<file path="config.mk">
export PLATFORM = asap7
export DESIGN_NAME = counter_param
export DESIGN_NICKNAME = d
export VERILOG_FILES = /design/src/rtl/counter_pkg.sv /design/src/rtl/counter_core.sv /design/src/rtl/counter_param.sv
export SDC_FILE = /design/constraint.sdc
export NUM_CORES = 1
export LEC_CHECK = 0
export BUFFER_PORTS_ARGS = -buffer_cell BUFx2_ASAP7_75t_R
export CAP_MARGIN = 20
export CORE_AREA = 1 1 5.1 5.3
export CORNER = BC
export CTS_CLUSTER_DIAMETER = 8
export DETAILED_ROUTE_END_ITERATION = 10
export DIE_AREA = 0 0 6.1 6.3
export PLACE_DENSITY_LB_ADDON = 0.1
export SLEW_MARGIN = 20
export SYNTH_ARGS = -nofsm -noshare
export SYNTH_HDL_FRONTEND = slang
export SYNTH_SLANG_ARGS = --single-unit
</file>
<file path="constraint.sdc">
# times in ps, capacitances in fF
create_clock -name clock -period 500 [get_ports clock]
set_input_delay 25 -clock clock [delete_from_list [all_inputs] [get_ports clock]]
set_output_delay 25 -clock clock [all_outputs]
set_load 3 [all_outputs]
</file>
<file path="src/rtl/counter_pkg.sv">
// Shared types and helpers for the parametrised counter: direction encoding,
// default range helper and binary-to-Gray conversion.
package counter_pkg;

  typedef enum logic {
    DIR_DOWN = 1'b0,
    DIR_UP   = 1'b1
  } dir_t;

  // Widest counter the Gray helper handles; callers cast down to their width.
  localparam int GRAY_MAX_W = 32;

  function automatic int default_max_val(input int width);
    return (1 << width) - 1;
  endfunction

  function automatic logic [GRAY_MAX_W-1:0] bin2gray(input logic [GRAY_MAX_W-1:0] bin);
    return bin ^ (bin >> 1);
  endfunction

endpackage

</file>
<file path="src/rtl/counter_core.sv">
// Next-state and limit logic for the counter: computes next_bin and the
// terminal/overflow/underflow event bits for the coming edge.
module counter_core
  import counter_pkg::*;
#(
  parameter int WIDTH    = 4,
  parameter int MAX_VAL  = default_max_val(WIDTH),
  parameter bit SATURATE = 1'b0
) (
  input  logic [WIDTH-1:0] count_bin,
  input  logic             enable,
  input  logic             up_down,
  input  logic             load,
  input  logic [WIDTH-1:0] load_value,
  output logic [WIDTH-1:0] next_bin,
  output logic             tc_event,
  output logic             ovf_event,
  output logic             unf_event
);

  localparam logic [WIDTH-1:0] MAX_C = WIDTH'(MAX_VAL);

  logic [WIDTH-1:0] cur_bin;
  logic [WIDTH:0]   inc_sum;
  logic [WIDTH:0]   dec_diff;
  logic             at_max;
  logic             at_zero;
  dir_t             dir;

  // Out-of-range register contents behave as MAX_VAL when counting.
  assign cur_bin  = (count_bin > MAX_C) ? MAX_C : count_bin;
  assign inc_sum  = {1'b0, cur_bin} + (WIDTH+1)'(1);
  assign dec_diff = {1'b0, cur_bin} - (WIDTH+1)'(1);
  assign at_max   = (inc_sum > {1'b0, MAX_C});
  assign at_zero  = dec_diff[WIDTH];
  assign dir      = dir_t'(up_down);

  always_comb begin
    next_bin  = count_bin;
    tc_event  = 1'b0;
    ovf_event = 1'b0;
    unf_event = 1'b0;
    if (load) begin
      next_bin = (load_value > MAX_C) ? MAX_C : load_value;
    end else if (enable) begin
      if (dir == DIR_UP) begin
        if (at_max) begin
          next_bin  = SATURATE ? MAX_C : '0;
          tc_event  = 1'b1;
          ovf_event = 1'b1;
        end else begin
          next_bin = inc_sum[WIDTH-1:0];
        end
      end else begin
        if (at_zero) begin
          next_bin  = SATURATE ? '0 : MAX_C;
          tc_event  = 1'b1;
          unf_event = 1'b1;
        end else begin
          next_bin = dec_diff[WIDTH-1:0];
        end
      end
    end
  end

endmodule

</file>
<file path="src/rtl/counter_param.sv">
// WIDTH-bit modulo up/down counter with load, wrap/saturate option, aligned
// Gray output, terminal-count pulse and sticky overflow/underflow flags.
module counter_param
  import counter_pkg::*;
#(
  parameter int WIDTH    = 4,
  parameter int MAX_VAL  = default_max_val(WIDTH),
  parameter bit SATURATE = 1'b0
) (
  input  logic             clock,
  input  logic             reset,
  input  logic             enable,
  input  logic             up_down,
  input  logic             load,
  input  logic [WIDTH-1:0] load_value,
  input  logic             clear_flags,
  output logic [WIDTH-1:0] count_bin,
  output logic [WIDTH-1:0] count_gray,
  output logic             terminal_count,
  output logic             overflow,
  output logic             underflow
);

  logic [WIDTH-1:0] next_bin;
  logic [WIDTH-1:0] gray_next;
  logic             tc_event;
  logic             ovf_event;
  logic             unf_event;

  logic [WIDTH-1:0] count_bin_reg;
  logic [WIDTH-1:0] count_gray_reg;
  logic             tc_reg;
  logic             ovf_reg;
  logic             unf_reg;

  counter_core #(
    .WIDTH    (WIDTH),
    .MAX_VAL  (MAX_VAL),
    .SATURATE (SATURATE)
  ) u_core (
    .count_bin  (count_bin_reg),
    .enable     (enable),
    .up_down    (up_down),
    .load       (load),
    .load_value (load_value),
    .next_bin   (next_bin),
    .tc_event   (tc_event),
    .ovf_event  (ovf_event),
    .unf_event  (unf_event)
  );

  // Gray is derived from next_bin so both outputs update on the same edge.
  assign gray_next = WIDTH'(bin2gray(GRAY_MAX_W'(next_bin)));

  always_ff @(posedge clock or negedge reset) begin
    if (!reset) begin
      count_bin_reg  <= '0;
      count_gray_reg <= '0;
      tc_reg         <= 1'b0;
      ovf_reg        <= 1'b0;
      unf_reg        <= 1'b0;
    end else begin
      count_bin_reg  <= next_bin;
      count_gray_reg <= gray_next;
      tc_reg         <= tc_event;
      // A fresh event outranks a clear on the same edge.
      ovf_reg        <= ovf_event | (ovf_reg & ~clear_flags);
      unf_reg        <= unf_event | (unf_reg & ~clear_flags);
    end
  end

  assign count_bin      = count_bin_reg;
  assign count_gray     = count_gray_reg;
  assign terminal_count = tc_reg;
  assign overflow       = ovf_reg;
  assign underflow      = unf_reg;

endmodule

</file>
==> results of run 1 <==
==> cell usage in the layout (no fill, tap or decap), types with 3 or more instances in the layout <==
cell type / netlist / layout
AND2x2_ASAP7_75t_R: 6 / 6
OA21x2_ASAP7_75t_R: 4 / 4
XNOR2x1_ASAP7_75t_R: 3 / 3
DFFASRHQNx1_ASAP7_75t_R: 10 / 10
XNOR2x2_ASAP7_75t_R: 5 / 5
INVx1_ASAP7_75t_R: 11 / 11
AO21x1_ASAP7_75t_R: 3 / 3
BUFx2_ASAP7_75t_R: 2 / 24
TIEHIx1_ASAP7_75t_R: 1 / 10
==> repair_timing <==
item,in CTS,in global routing
setup buffers,0,0
endpoints found under the hold margin,10,0
hold buffers,1,0
endpoints found under the setup margin,0,0
==> per-stage QoR <==
stage / area (um^2) / utilization / instances
3_3_place_gp: 10.9 / 0.668 / 116
3_5_place_dp: 10.9 / 0.668 / 116
4_1_cts: 11.4 / 0.696 / 121
6_report: 11.4 / 0.696 / 121
5_1_grt: 11.4 / 0.696 / 121
2_1_floorplan: 8.76 / - / 68
==> power by group through the flow <==
stage	clock [mW]	sequential, mW	combinational, mW
floorplan	0	0.0325	0.0271
global placement	0	0.0327	0.0357
detailed placement	0	0.0329	0.0359
CTS	0.0278	0.0323	0.0362
global route	0.0287	0.0325	0.0375
finish	0.0277	0.0323	0.0359
==> layer usage <==
layer / share of wire / wire length, um
M7: 0 / 0
M6: 0 / 0
M5: 0.065 / 9
M4: 0.11 / 15
M3: 0.49 / 68
M2: 0.32 / 44
==> logic make-up (layout without fill, tap and decap cells) <==
family / after synthesis / in the layout / synth area share
buffers and inverters: 16 / 39 / 0.101
and+or+nand+nor: 13 / 13 / 0.143
AOI/OAI and AO/OA: 10 / 10 / 0.120
DFF: 10 / 10 / 0.453
xor gates and xnor gates: 9 / 9 / 0.178
other: 1 / 10 / 0.00523
==> worst max-delay path by stage <==
stage / from / to
after global routing: count_bin[0] / count_gray[0]
after CTS: count_bin[0] / count_gray[0]
after detailed placement: count_bin[0] / count_gray[0]
final: count_bin[0] / count_gray[0]
after floorplan: count_bin[0] / count_gray[2]
after global placement: count_bin[0] / count_gray[0]
==> cell type report <==
class	instances	area, um^2
flip-flops and latches	10	3.79
repair buffers	21	1.53
well taps	30	0.875
multi-input cells	32	3.69
tie cells	10	0.437
inverters	14	0.700
clock buffers	4	0.394
fillers	95	4.99
==> impl_metrics.tcl, run 1 <==
set metrics [dict create \
    run_status "finished clean" \
    power_density_over_the_cells_nw_per_um2 8400 \
    switch_share 0.325 \
    power.net_switching_mw 0.0312 \
    timing.max_slew.rel_slack 0.847 \
    flow.area_growth_from_synthesis_pct 36.4 \
    fin_setup_tns_ps 0 \
    cts_tree "done" \
    post-route-drc-count 0 \
    floorplan.die.height_um 6.30 \
    clock_path_buffers 2 \
    h-tree-depth 1 \
    nets 102 \
    routed_vias 561 \
    globalplace.congestion 0.470 \
    place.port_buffers 20 \
    critPathKind "register to register" \
    max_ffs_per_register 4 \
    comb_power_share 0.374 \
    synthMostInstantiatedCell "INVx1_ASAP7_75t_R" \
    dominantRegCellSynth "DFFASRHQNx1_ASAP7_75t_R" \
    worstSetupStartpointType "register" \
    p_clk_frac 0.289 \
    worst_path_largest_cell_delay_ps 60 \
    finalHoldViolations 0 \
    synth.cell_area_um2 8.37 \
    floorplan.initialDensity 0.510 \
    r2r_end "count_gray[0]" \
    first_global_vias 571 \
    number_of_library_cell_types_mapped_by_synthesis 19 \
    synth_largest_type_area_fraction 0.453 \
    end_kind "register" \
    cts_sinks 10 \
    synth.avg_cell_area_um2 0.142 \
    holdWs_ps 4.73 \
    async_flop_share 1.00 \
    clock_pin_slew_worst_setup_and_hold_paths_ps 15 \
    detail_route.wl_per_cell_um 1.14 \
    routed_wire_length_um 138 \
    grt-busiest-layer "M3" \
    rr_worst_depth 5 \
    regToRegStartpoint "count_bin[0]" \
    site_rows 15 \
    cp.buffers_inverters 0 \
    achievable-frequency_mhz 5300 \
    timing.final.crit_period_ps 189 \
    critical_path_depth 5 \
    antenna-diode-count 0 \
    synth.largest_area_cell "DFFASRHQNx1_ASAP7_75t_R" \
    grt_usage 0.0504 \
    setup_viol 0 \
    first_iter_violations 4 \
    worst-endpoint-arrival_ps 205 \
    clk_latency_ps 29 \
    post_cts.resized_instances 0 \
    dp_worst_setup_slack_ps 314 \
    leakage_power_of_the_design_nw 5.84 \
    cts-root-buf "BUFx2_ASAP7_75t_R" \
    worst_path_max_delay_cell "DFFASRHQNx1_ASAP7_75t_R" \
    grt_setup_unrepaired "false" \
    critical_path.most_common_cell "XNOR2x2_ASAP7_75t_R" \
    die_area_um2 38.4 \
    boundary_pins 21 \
    power.total_mw 0.0959 \
    globalRoutem4Util 0.0183 \
    timing.critical_path.max_delay_family "XOR/XNOR gates" \
    synth-warning-count 1 \
    timing.final.crit_share 0.377 \
    final_max_slew_viol_count 0 \
    pwr-share-seq 0.336 \
    grtUsagem2 0.0907 \
    peakVddDrop_mv 2.04 \
    min-delay-path-class "input port to asynchronous set/reset pin" \
    post_synth_most_frequent_cells "INVx1_ASAP7_75t_R (11), DFFASRHQNx1_ASAP7_75t_R (10), AND2x2_ASAP7_75t_R (6), XNOR2x2_ASAP7_75t_R (5), OA21x2_ASAP7_75t_R (4)" \
    synth-seq-cells 10 \
    ant_nets 0 \
    finClkSkew_ps 1.47 \
    r2r_setup_slack_ps 311 \
    crit_path_cell_trace "XOR2x2, AND2x2, XNOR2x2, OA21x2, XNOR2x2" \
    global_route_wire_length_before_repair_um 233 \
    synth_seq_area_share 0.453 \
    vias_per_cell 4.64 \
    synth.area.top_cells "DFFASRHQNx1_ASAP7_75t_R (45%), XNOR2x2_ASAP7_75t_R (9.6%), AND2x2_ASAP7_75t_R (6.3%)" \
    grt-ovfl-total 0 \
    layout-drive-gt1-share 0.516 \
    cp.required_ps 516 \
    drtPass1Iterations 2 \
    grtUsagem3 0.0993 \
    core_area_um2 16.4 \
    p_int_mw 0.0647 \
    hpwlAfterDp_um 119 \
    cts_inserted_buffers 3 \
    timing.critical_path.fanout_max 5 \
    worst_slew_pin_tran_ps 48.9 \
    worst_slack_ps 311 \
    number_of_instances_in_the_synthesized_netlist 59 \
    grt_start_max_net_pins 11 \
    die_width_um 6.10 \
    drv.max_cap_violation_count 0 \
]
No activity file was read; power rests on OpenSTA's default activity.
==> run 2, diff against run 1 <==
--- a/config.mk
+++ b/config.mk
@@ -7,11 +7,11 @@
 export LEC_CHECK = 0
 export BUFFER_PORTS_ARGS = -buffer_cell BUFx2_ASAP7_75t_R
 export CAP_MARGIN = 20
-export CORE_AREA = 1 1 5.1 5.3
+export CORE_MARGIN = 1
+export CORE_UTILIZATION = 45
 export CORNER = BC
 export CTS_CLUSTER_DIAMETER = 8
 export DETAILED_ROUTE_END_ITERATION = 10
-export DIE_AREA = 0 0 6.1 6.3
 export PLACE_DENSITY_LB_ADDON = 0.1
 export SLEW_MARGIN = 20
 export SYNTH_ARGS = -nofsm -noshare
==> constraint.sdc (replaced) <==
# times in ps, capacitances in fF
create_clock -name clock -period 160 [get_ports clock]
set_input_delay 8 -clock clock [delete_from_list [all_inputs] [get_ports clock]]
set_output_delay 8 -clock clock [all_outputs]
set_load 3 [all_outputs]
==> run 2 against run 1 <==
  * Via count grew 12%
  * Sequential share of layout area decreased by 2.5 points
  * Wire length rose by 6.5%
  * Worst hold slack worse by 3.8 ps
  * Critical path depth grew 1
  * Critical path type unchanged
  * First-iteration DRC count increased to 2.8 times the previous value
  * Combinational power rose to 3.6 times the previous value
  * Sequential cell count unchanged
  * Clock skew up 0.54 ps
  * Highest routed layer unchanged
  * The run now ends with negative setup slack unresolved
==> impl_metrics.tcl, run 2 (synthesis results as in run 1) <==
set metrics [dict create \
    grt_setup_unrepaired "true" \
    fin_util 0.714 \
    worst_path_largest_cell_delay_ps 44 \
    setup_viol 5 \
    worst_slew_pin_tran_ps 34.4 \
    boundary_pins 21 \
    nets 113 \
    n_fill_cell 116 \
    detail_route.wl_per_cell_um 1.11 \
    crit_path_cell_trace "BUFx3, XOR2x2, AND2x2, XNOR2x2, OA21x2, XNOR2x2" \
    worst_slack_ps -19.1 \
    run_status "complete, but fails checks" \
    finish.cell_count_without_fillers 132 \
    die_width_um 6.31 \
    cp.buffers_inverters 1 \
    flow.area_growth_from_synthesis_pct 47.4 \
    worstSetupStartpointType "register" \
    layout-drive-gt1-share 0.578 \
    layout_common_cells "BUFx2_ASAP7_75t_R (28), INVx1_ASAP7_75t_R (10), DFFASRHQNx1_ASAP7_75t_R (10), TIEHIx1_ASAP7_75t_R (10), BUFx3_ASAP7_75t_R (7)" \
    timing.final.crit_period_ps 179 \
    timing.critical_path.max_delay_family "XOR/XNOR gates" \
    core_area_um2 17.3 \
    leakage_power_of_the_design_nw 6.56 \
    vias_per_cell 4.76 \
    die_area_um2 39.8 \
    worst-endpoint-arrival_ps 197 \
    first_iter_violations 11 \
    routed_vias 628 \
    mostFrequentLayoutCell "BUFx2_ASAP7_75t_R" \
    globalplace.congestion 0.476 \
    grt_start_max_net_pins 11 \
    max_ffs_per_register 4 \
    global_route_wire_length_before_repair_um 251 \
    end_kind "register" \
    clock_pin_slew_worst_setup_and_hold_paths_ps 16 \
    drtPass1Iterations 2 \
    ant_nets 0 \
    dp_worst_setup_slack_ps -22.8 \
    final_max_slew_viol_count 0 \
    first_global_vias 620 \
    antenna-diode-count 0 \
    clk_latency_ps 30 \
    finalHoldViolations 0 \
    site_rows 15 \
    post-route-drc-count 0 \
    critical_path.most_common_cell "XNOR2x2_ASAP7_75t_R" \
    clock_path_buffers 2 \
    drv.max_cap_violation_count 0 \
    place.port_buffers 20 \
    fin_setup_tns_ps -71.6 \
    grt-ovfl-total 0 \
    achievable-frequency_mhz 5580 \
    power_density_over_the_cells_nw_per_um2 25600 \
    worst_path_max_delay_cell "DFFASRHQNx1_ASAP7_75t_R" \
    failed_checks "negative setup slack" \
    timing.final.crit_share 1.12 \
    grt_usage 0.0494 \
    power.total_mw 0.316 \
    finClkSkew_ps 2.01 \
    cts-root-buf "BUFx2_ASAP7_75t_R" \
    min-delay-path-class "input port to register" \
    numPlacedInstances 121 \
    cts_sinks 10 \
    peakVddDrop_mv 6.74 \
    floorplan.die.height_um 6.31 \
    routed_wire_length_um 147 \
    timing.max_slew.rel_slack 0.893 \
    hpwlAfterDp_um 118 \
    floorplan.initialDensity 0.484 \
    cts_inserted_buffers 3 \
    cp.required_ps 178 \
    cts_tree "done" \
    critPathKind "register to register" \
    h-tree-depth 1 \
    timing.critical_path.fanout_max 3 \
]
## run 2: cell types whose count changed in the layout (fill, tap and decap cells not counted)
cell and delta:
BUFx2_ASAP7_75t_R +4, INVx2_ASAP7_75t_R +1, INVx1_ASAP7_75t_R -1, BUFx3_ASAP7_75t_R +7
## run 2: through the flow
stage                     cell area [um^2]  hold WS (ps)
after floorplan                       8.76         -8.90
after global placement                11.4          12.8
after detailed placement              11.4          12.7
after CTS                             12.3         0.858
after global routing                  12.3         0.812
final                                 12.3         0.893
## run 2: what timing repair did
action | 4_1_cts | 5_1_grt
hold buffers | 5 | 0
pin swaps | 4 | 4
resized for setup | 0 | 1
endpoints found under the hold margin | 13 | 0
endpoints found under the setup margin | 5 | 6
setup buffers | 2 | 0
## run 2: report_power, final
group / switching, mW / total (mW) / leakage [nW] / internal [mW]
sequential: 0.00772 / 0.0985 / 1.12 / 0.0908
clock: 0.0350 / 0.0880 / 0.283 / 0.0530
combinational: 0.0597 / 0.129 / 5.15 / 0.0695
total: 0.102 / 0.316 / 6.56 / 0.213
## run 2: worst paths after layout
kind                       cells after the start         start       endpoint  slack (ps)
max                                            6  count_bin[0]  count_gray[0]         -19
min                                            2          load   count_bin[3]         0.9
max reg2reg                                    6  count_bin[0]  count_gray[0]         -19
min reg2reg                                    2      overflow       overflow          46
max in group asynchronous                      4         reset       overflow         138
min in group asynchronous                      4         reset  count_gray[2]          11
## run 2: area by class of cell
| class | instances | area (um^2) | area share |
|---|---|---|---|
| Clock buffer | 4 | 0.394 | 0.0319 |
| Inverter | 14 | 0.714 | 0.0579 |
| Multi-Input combinational cell | 32 | 3.69 | 0.299 |
| Sequential cell | 10 | 3.79 | 0.307 |
| Tap cell | 30 | 0.875 | 0.0709 |
| Tie cell | 10 | 0.437 | 0.0355 |
| Timing Repair Buffer | 32 | 2.43 | 0.197 |
## run 2: per-layer routing
layer / wire length [um] / track usage / vias up
M1: - / - / 249
M2: 57 / 0.108 / 324
M3: 64 / 0.0884 / 43
M4: 16 / 0.0196 / 12
M5: 8 / 0.0295 / 0
M6: 0 / 0 / 0
M7: 0 / 0 / -
==> run 3, diff against run 2 <==
--- a/config.mk
+++ b/config.mk
@@ -12,6 +12,7 @@
 export CORNER = BC
 export CTS_CLUSTER_DIAMETER = 8
 export DETAILED_ROUTE_END_ITERATION = 10
+export MAX_ROUTING_LAYER = M5
 export PLACE_DENSITY_LB_ADDON = 0.1
 export SLEW_MARGIN = 20
 export SYNTH_ARGS = -nofsm -noshare
==> run 3 against run 2 <==
  * The run still ends with negative setup slack unresolved
  * Global-route usage rose by 1.5 points
  * Non-clock buffer count did not move
  * Clock skew fell by 0.13 ps
  * Wire length rose by 0.68%
  * Cell count did not move
  * Combinational power barely moved
  * Worst setup slack barely moved
  * Fmax barely moved
  * Largest power group unchanged
==> impl_metrics.tcl, run 3 (synthesis results as in run 1) <==
set metrics [dict create \
    layout_common_cells "BUFx2_ASAP7_75t_R (28), INVx1_ASAP7_75t_R (10), DFFASRHQNx1_ASAP7_75t_R (10), TIEHIx1_ASAP7_75t_R (10), BUFx3_ASAP7_75t_R (7)" \
    worstSetupStartpointType "register" \
    die_area_um2 39.8 \
    drv.max_cap_violation_count 0 \
    timing.critical_path.fanout_max 3 \
    m4WireLength_um 14 \
    failed_checks "negative setup slack" \
    clock_pin_slew_worst_setup_and_hold_paths_ps 16 \
    switch_share 0.324 \
    run_status "complete, but fails checks" \
    regToRegStartpoint "count_bin[0]" \
    achievable-frequency_mhz 5590 \
    crit_path_start "count_bin[0]" \
    timing.final.crit_share 1.12 \
    finClkSkew_ps 1.88 \
    leakage_power_of_the_design_nw 6.56 \
    hpwlAfterDp_um 118 \
    flow.area_growth_from_synthesis_pct 47.4 \
    detail_route.wl_per_cell_um 1.12 \
    timing.final.crit_period_ps 179 \
    hold_path.startpoint "load" \
    drtPass1Iterations 2 \
    antenna-diode-count 0 \
    globalplace.congestion 0.510 \
    cp.required_ps 178 \
    end_kind "register" \
    pwr-share-seq 0.312 \
    cts_tree "done" \
    n_fill_cell 116 \
    site_rows 15 \
    first_iter_violations 15 \
    vias_per_cell 4.77 \
    power_density_over_the_cells_nw_per_um2 25600 \
    power.net_switching_mw 0.102 \
    routed_wire_length_um 148 \
    grt_usage 0.0642 \
    cts_inserted_buffers 3 \
    h-tree-depth 1 \
    cts-root-buf "BUFx2_ASAP7_75t_R" \
    dp_worst_setup_slack_ps -22.8 \
    finalHoldViolations 0 \
    floorplan.initialDensity 0.484 \
    dr_wl_m3_um 67 \
    first_global_vias 616 \
    setup_viol 5 \
    grt_start_max_net_pins 11 \
    ant_nets 0 \
    routed_vias 629 \
    grt-ovfl-total 0 \
    grtUsagem2 0.109 \
    grt-busiest-layer "M2" \
    max_ffs_per_register 4 \
    worst_slack_ps -19.0 \
    worst_slew_pin_tran_ps 34.4 \
    comb_power_share 0.410 \
    wirelength_m2_um 59 \
    worst-endpoint-arrival_ps 197 \
    floorplan.die.height_um 6.31 \
    critPathKind "register to register" \
    die_width_um 6.31 \
    p_clk_frac 0.278 \
    mostFrequentLayoutCell "BUFx2_ASAP7_75t_R" \
    clk_latency_ps 29 \
    final_max_slew_viol_count 0 \
    grtUsagem3 0.0907 \
    boundary_pins 21 \
    clock_path_buffers 2 \
    min-delay-path-class "input port to register" \
    globalRoutem4Util 0.0175 \
    timing.max_slew.rel_slack 0.893 \
    grt_setup_unrepaired "true" \
    core_area_um2 17.3 \
    layout-drive-gt1-share 0.578 \
    p_int_mw 0.213 \
    cts_sinks 10 \
    peakVddDrop_mv 6.74 \
    place.port_buffers 20 \
    nets 113 \
    fin_setup_tns_ps -71.7 \
    post-route-drc-count 0 \
    global_route_wire_length_before_repair_um 253 \
]
==> run 3: routing by layer <==
layer	up-vias	share of wire
M1	249	-
M2	328	0.40
M3	40	0.45
M4	12	0.095
M5	0	0.047
M6	0	0
M7	-	0
==> run 3: worst max-delay path: stages, from the launching register on <==
cell,delay [ps]
DFFASRHQNx1_ASAP7_75t_R,44
BUFx3_ASAP7_75t_R,16
XOR2x2_ASAP7_75t_R,22
AND2x2_ASAP7_75t_R,15
XNOR2x2_ASAP7_75t_R,25
OA21x2_ASAP7_75t_R,22
XNOR2x2_ASAP7_75t_R,22
==> run 3: repair_timing <==
| action | CTS | global route |
|---|---|---|
| endpoints found under the hold margin | 13 | 0 |
| setup endpoints to repair | 5 | 7 |
| setup buffers | 2 | 0 |
| pin swaps | 4 | 4 |
| gates resized for setup | 0 | 1 |
| hold buffers | 5 | 0 |
==> run 3: path summary, 6_finish.rpt <==
path                            depth (start not counted)  slack, ps        endpoint
worst min register to register                          2         46        overflow
worst max register to register                          6        -19   count_gray[0]
min in group asynchronous                               4         11   count_gray[2]
worst max-delay path                                    6        -19   count_gray[0]
max in group asynchronous                               4        138  terminal_count
worst min-delay path                                    2        0.9    count_bin[3]
==> run 3: per-stage QoR <==
stage | power, mW | util | hold slack (ps) | std cells | cell area (um^2)
after detailed placement | 0.223 | 0.659 | 12.7 | 121 | 11.4
final | 0.315 | 0.714 | 0.943 | 132 | 12.3
after CTS | 0.317 | 0.713 | 0.856 | 132 | 12.3
after global routing | 0.325 | 0.714 | 1.06 | 132 | 12.3
after floorplan | 0.186 | - | -8.90 | 68 | 8.76
after global placement | 0.222 | 0.659 | 12.8 | 121 | 11.4
==> run 3: cell type report <==
cell class                      count  area [um^2]  share of cell area
Clock buffer                        4        0.394              0.0319
Inverter                           14        0.714              0.0579
Multi-Input combinational cell     32         3.69               0.299
Sequential cell                    10         3.79               0.307
Tap cell                           30        0.875              0.0709
Tie cell                           10        0.437              0.0355
Timing Repair Buffer               32         2.43               0.197
==> run 3: power by group through the flow <==
stage               Sequential, mW  Combinational (mW)  Clock, mW
floorplan                    0.102              0.0844          0
global placement             0.102               0.120          0
detailed placement           0.102               0.121          0
CTS                         0.0984               0.129     0.0888
global route                0.0993               0.134     0.0912
finish                      0.0985               0.129     0.0877
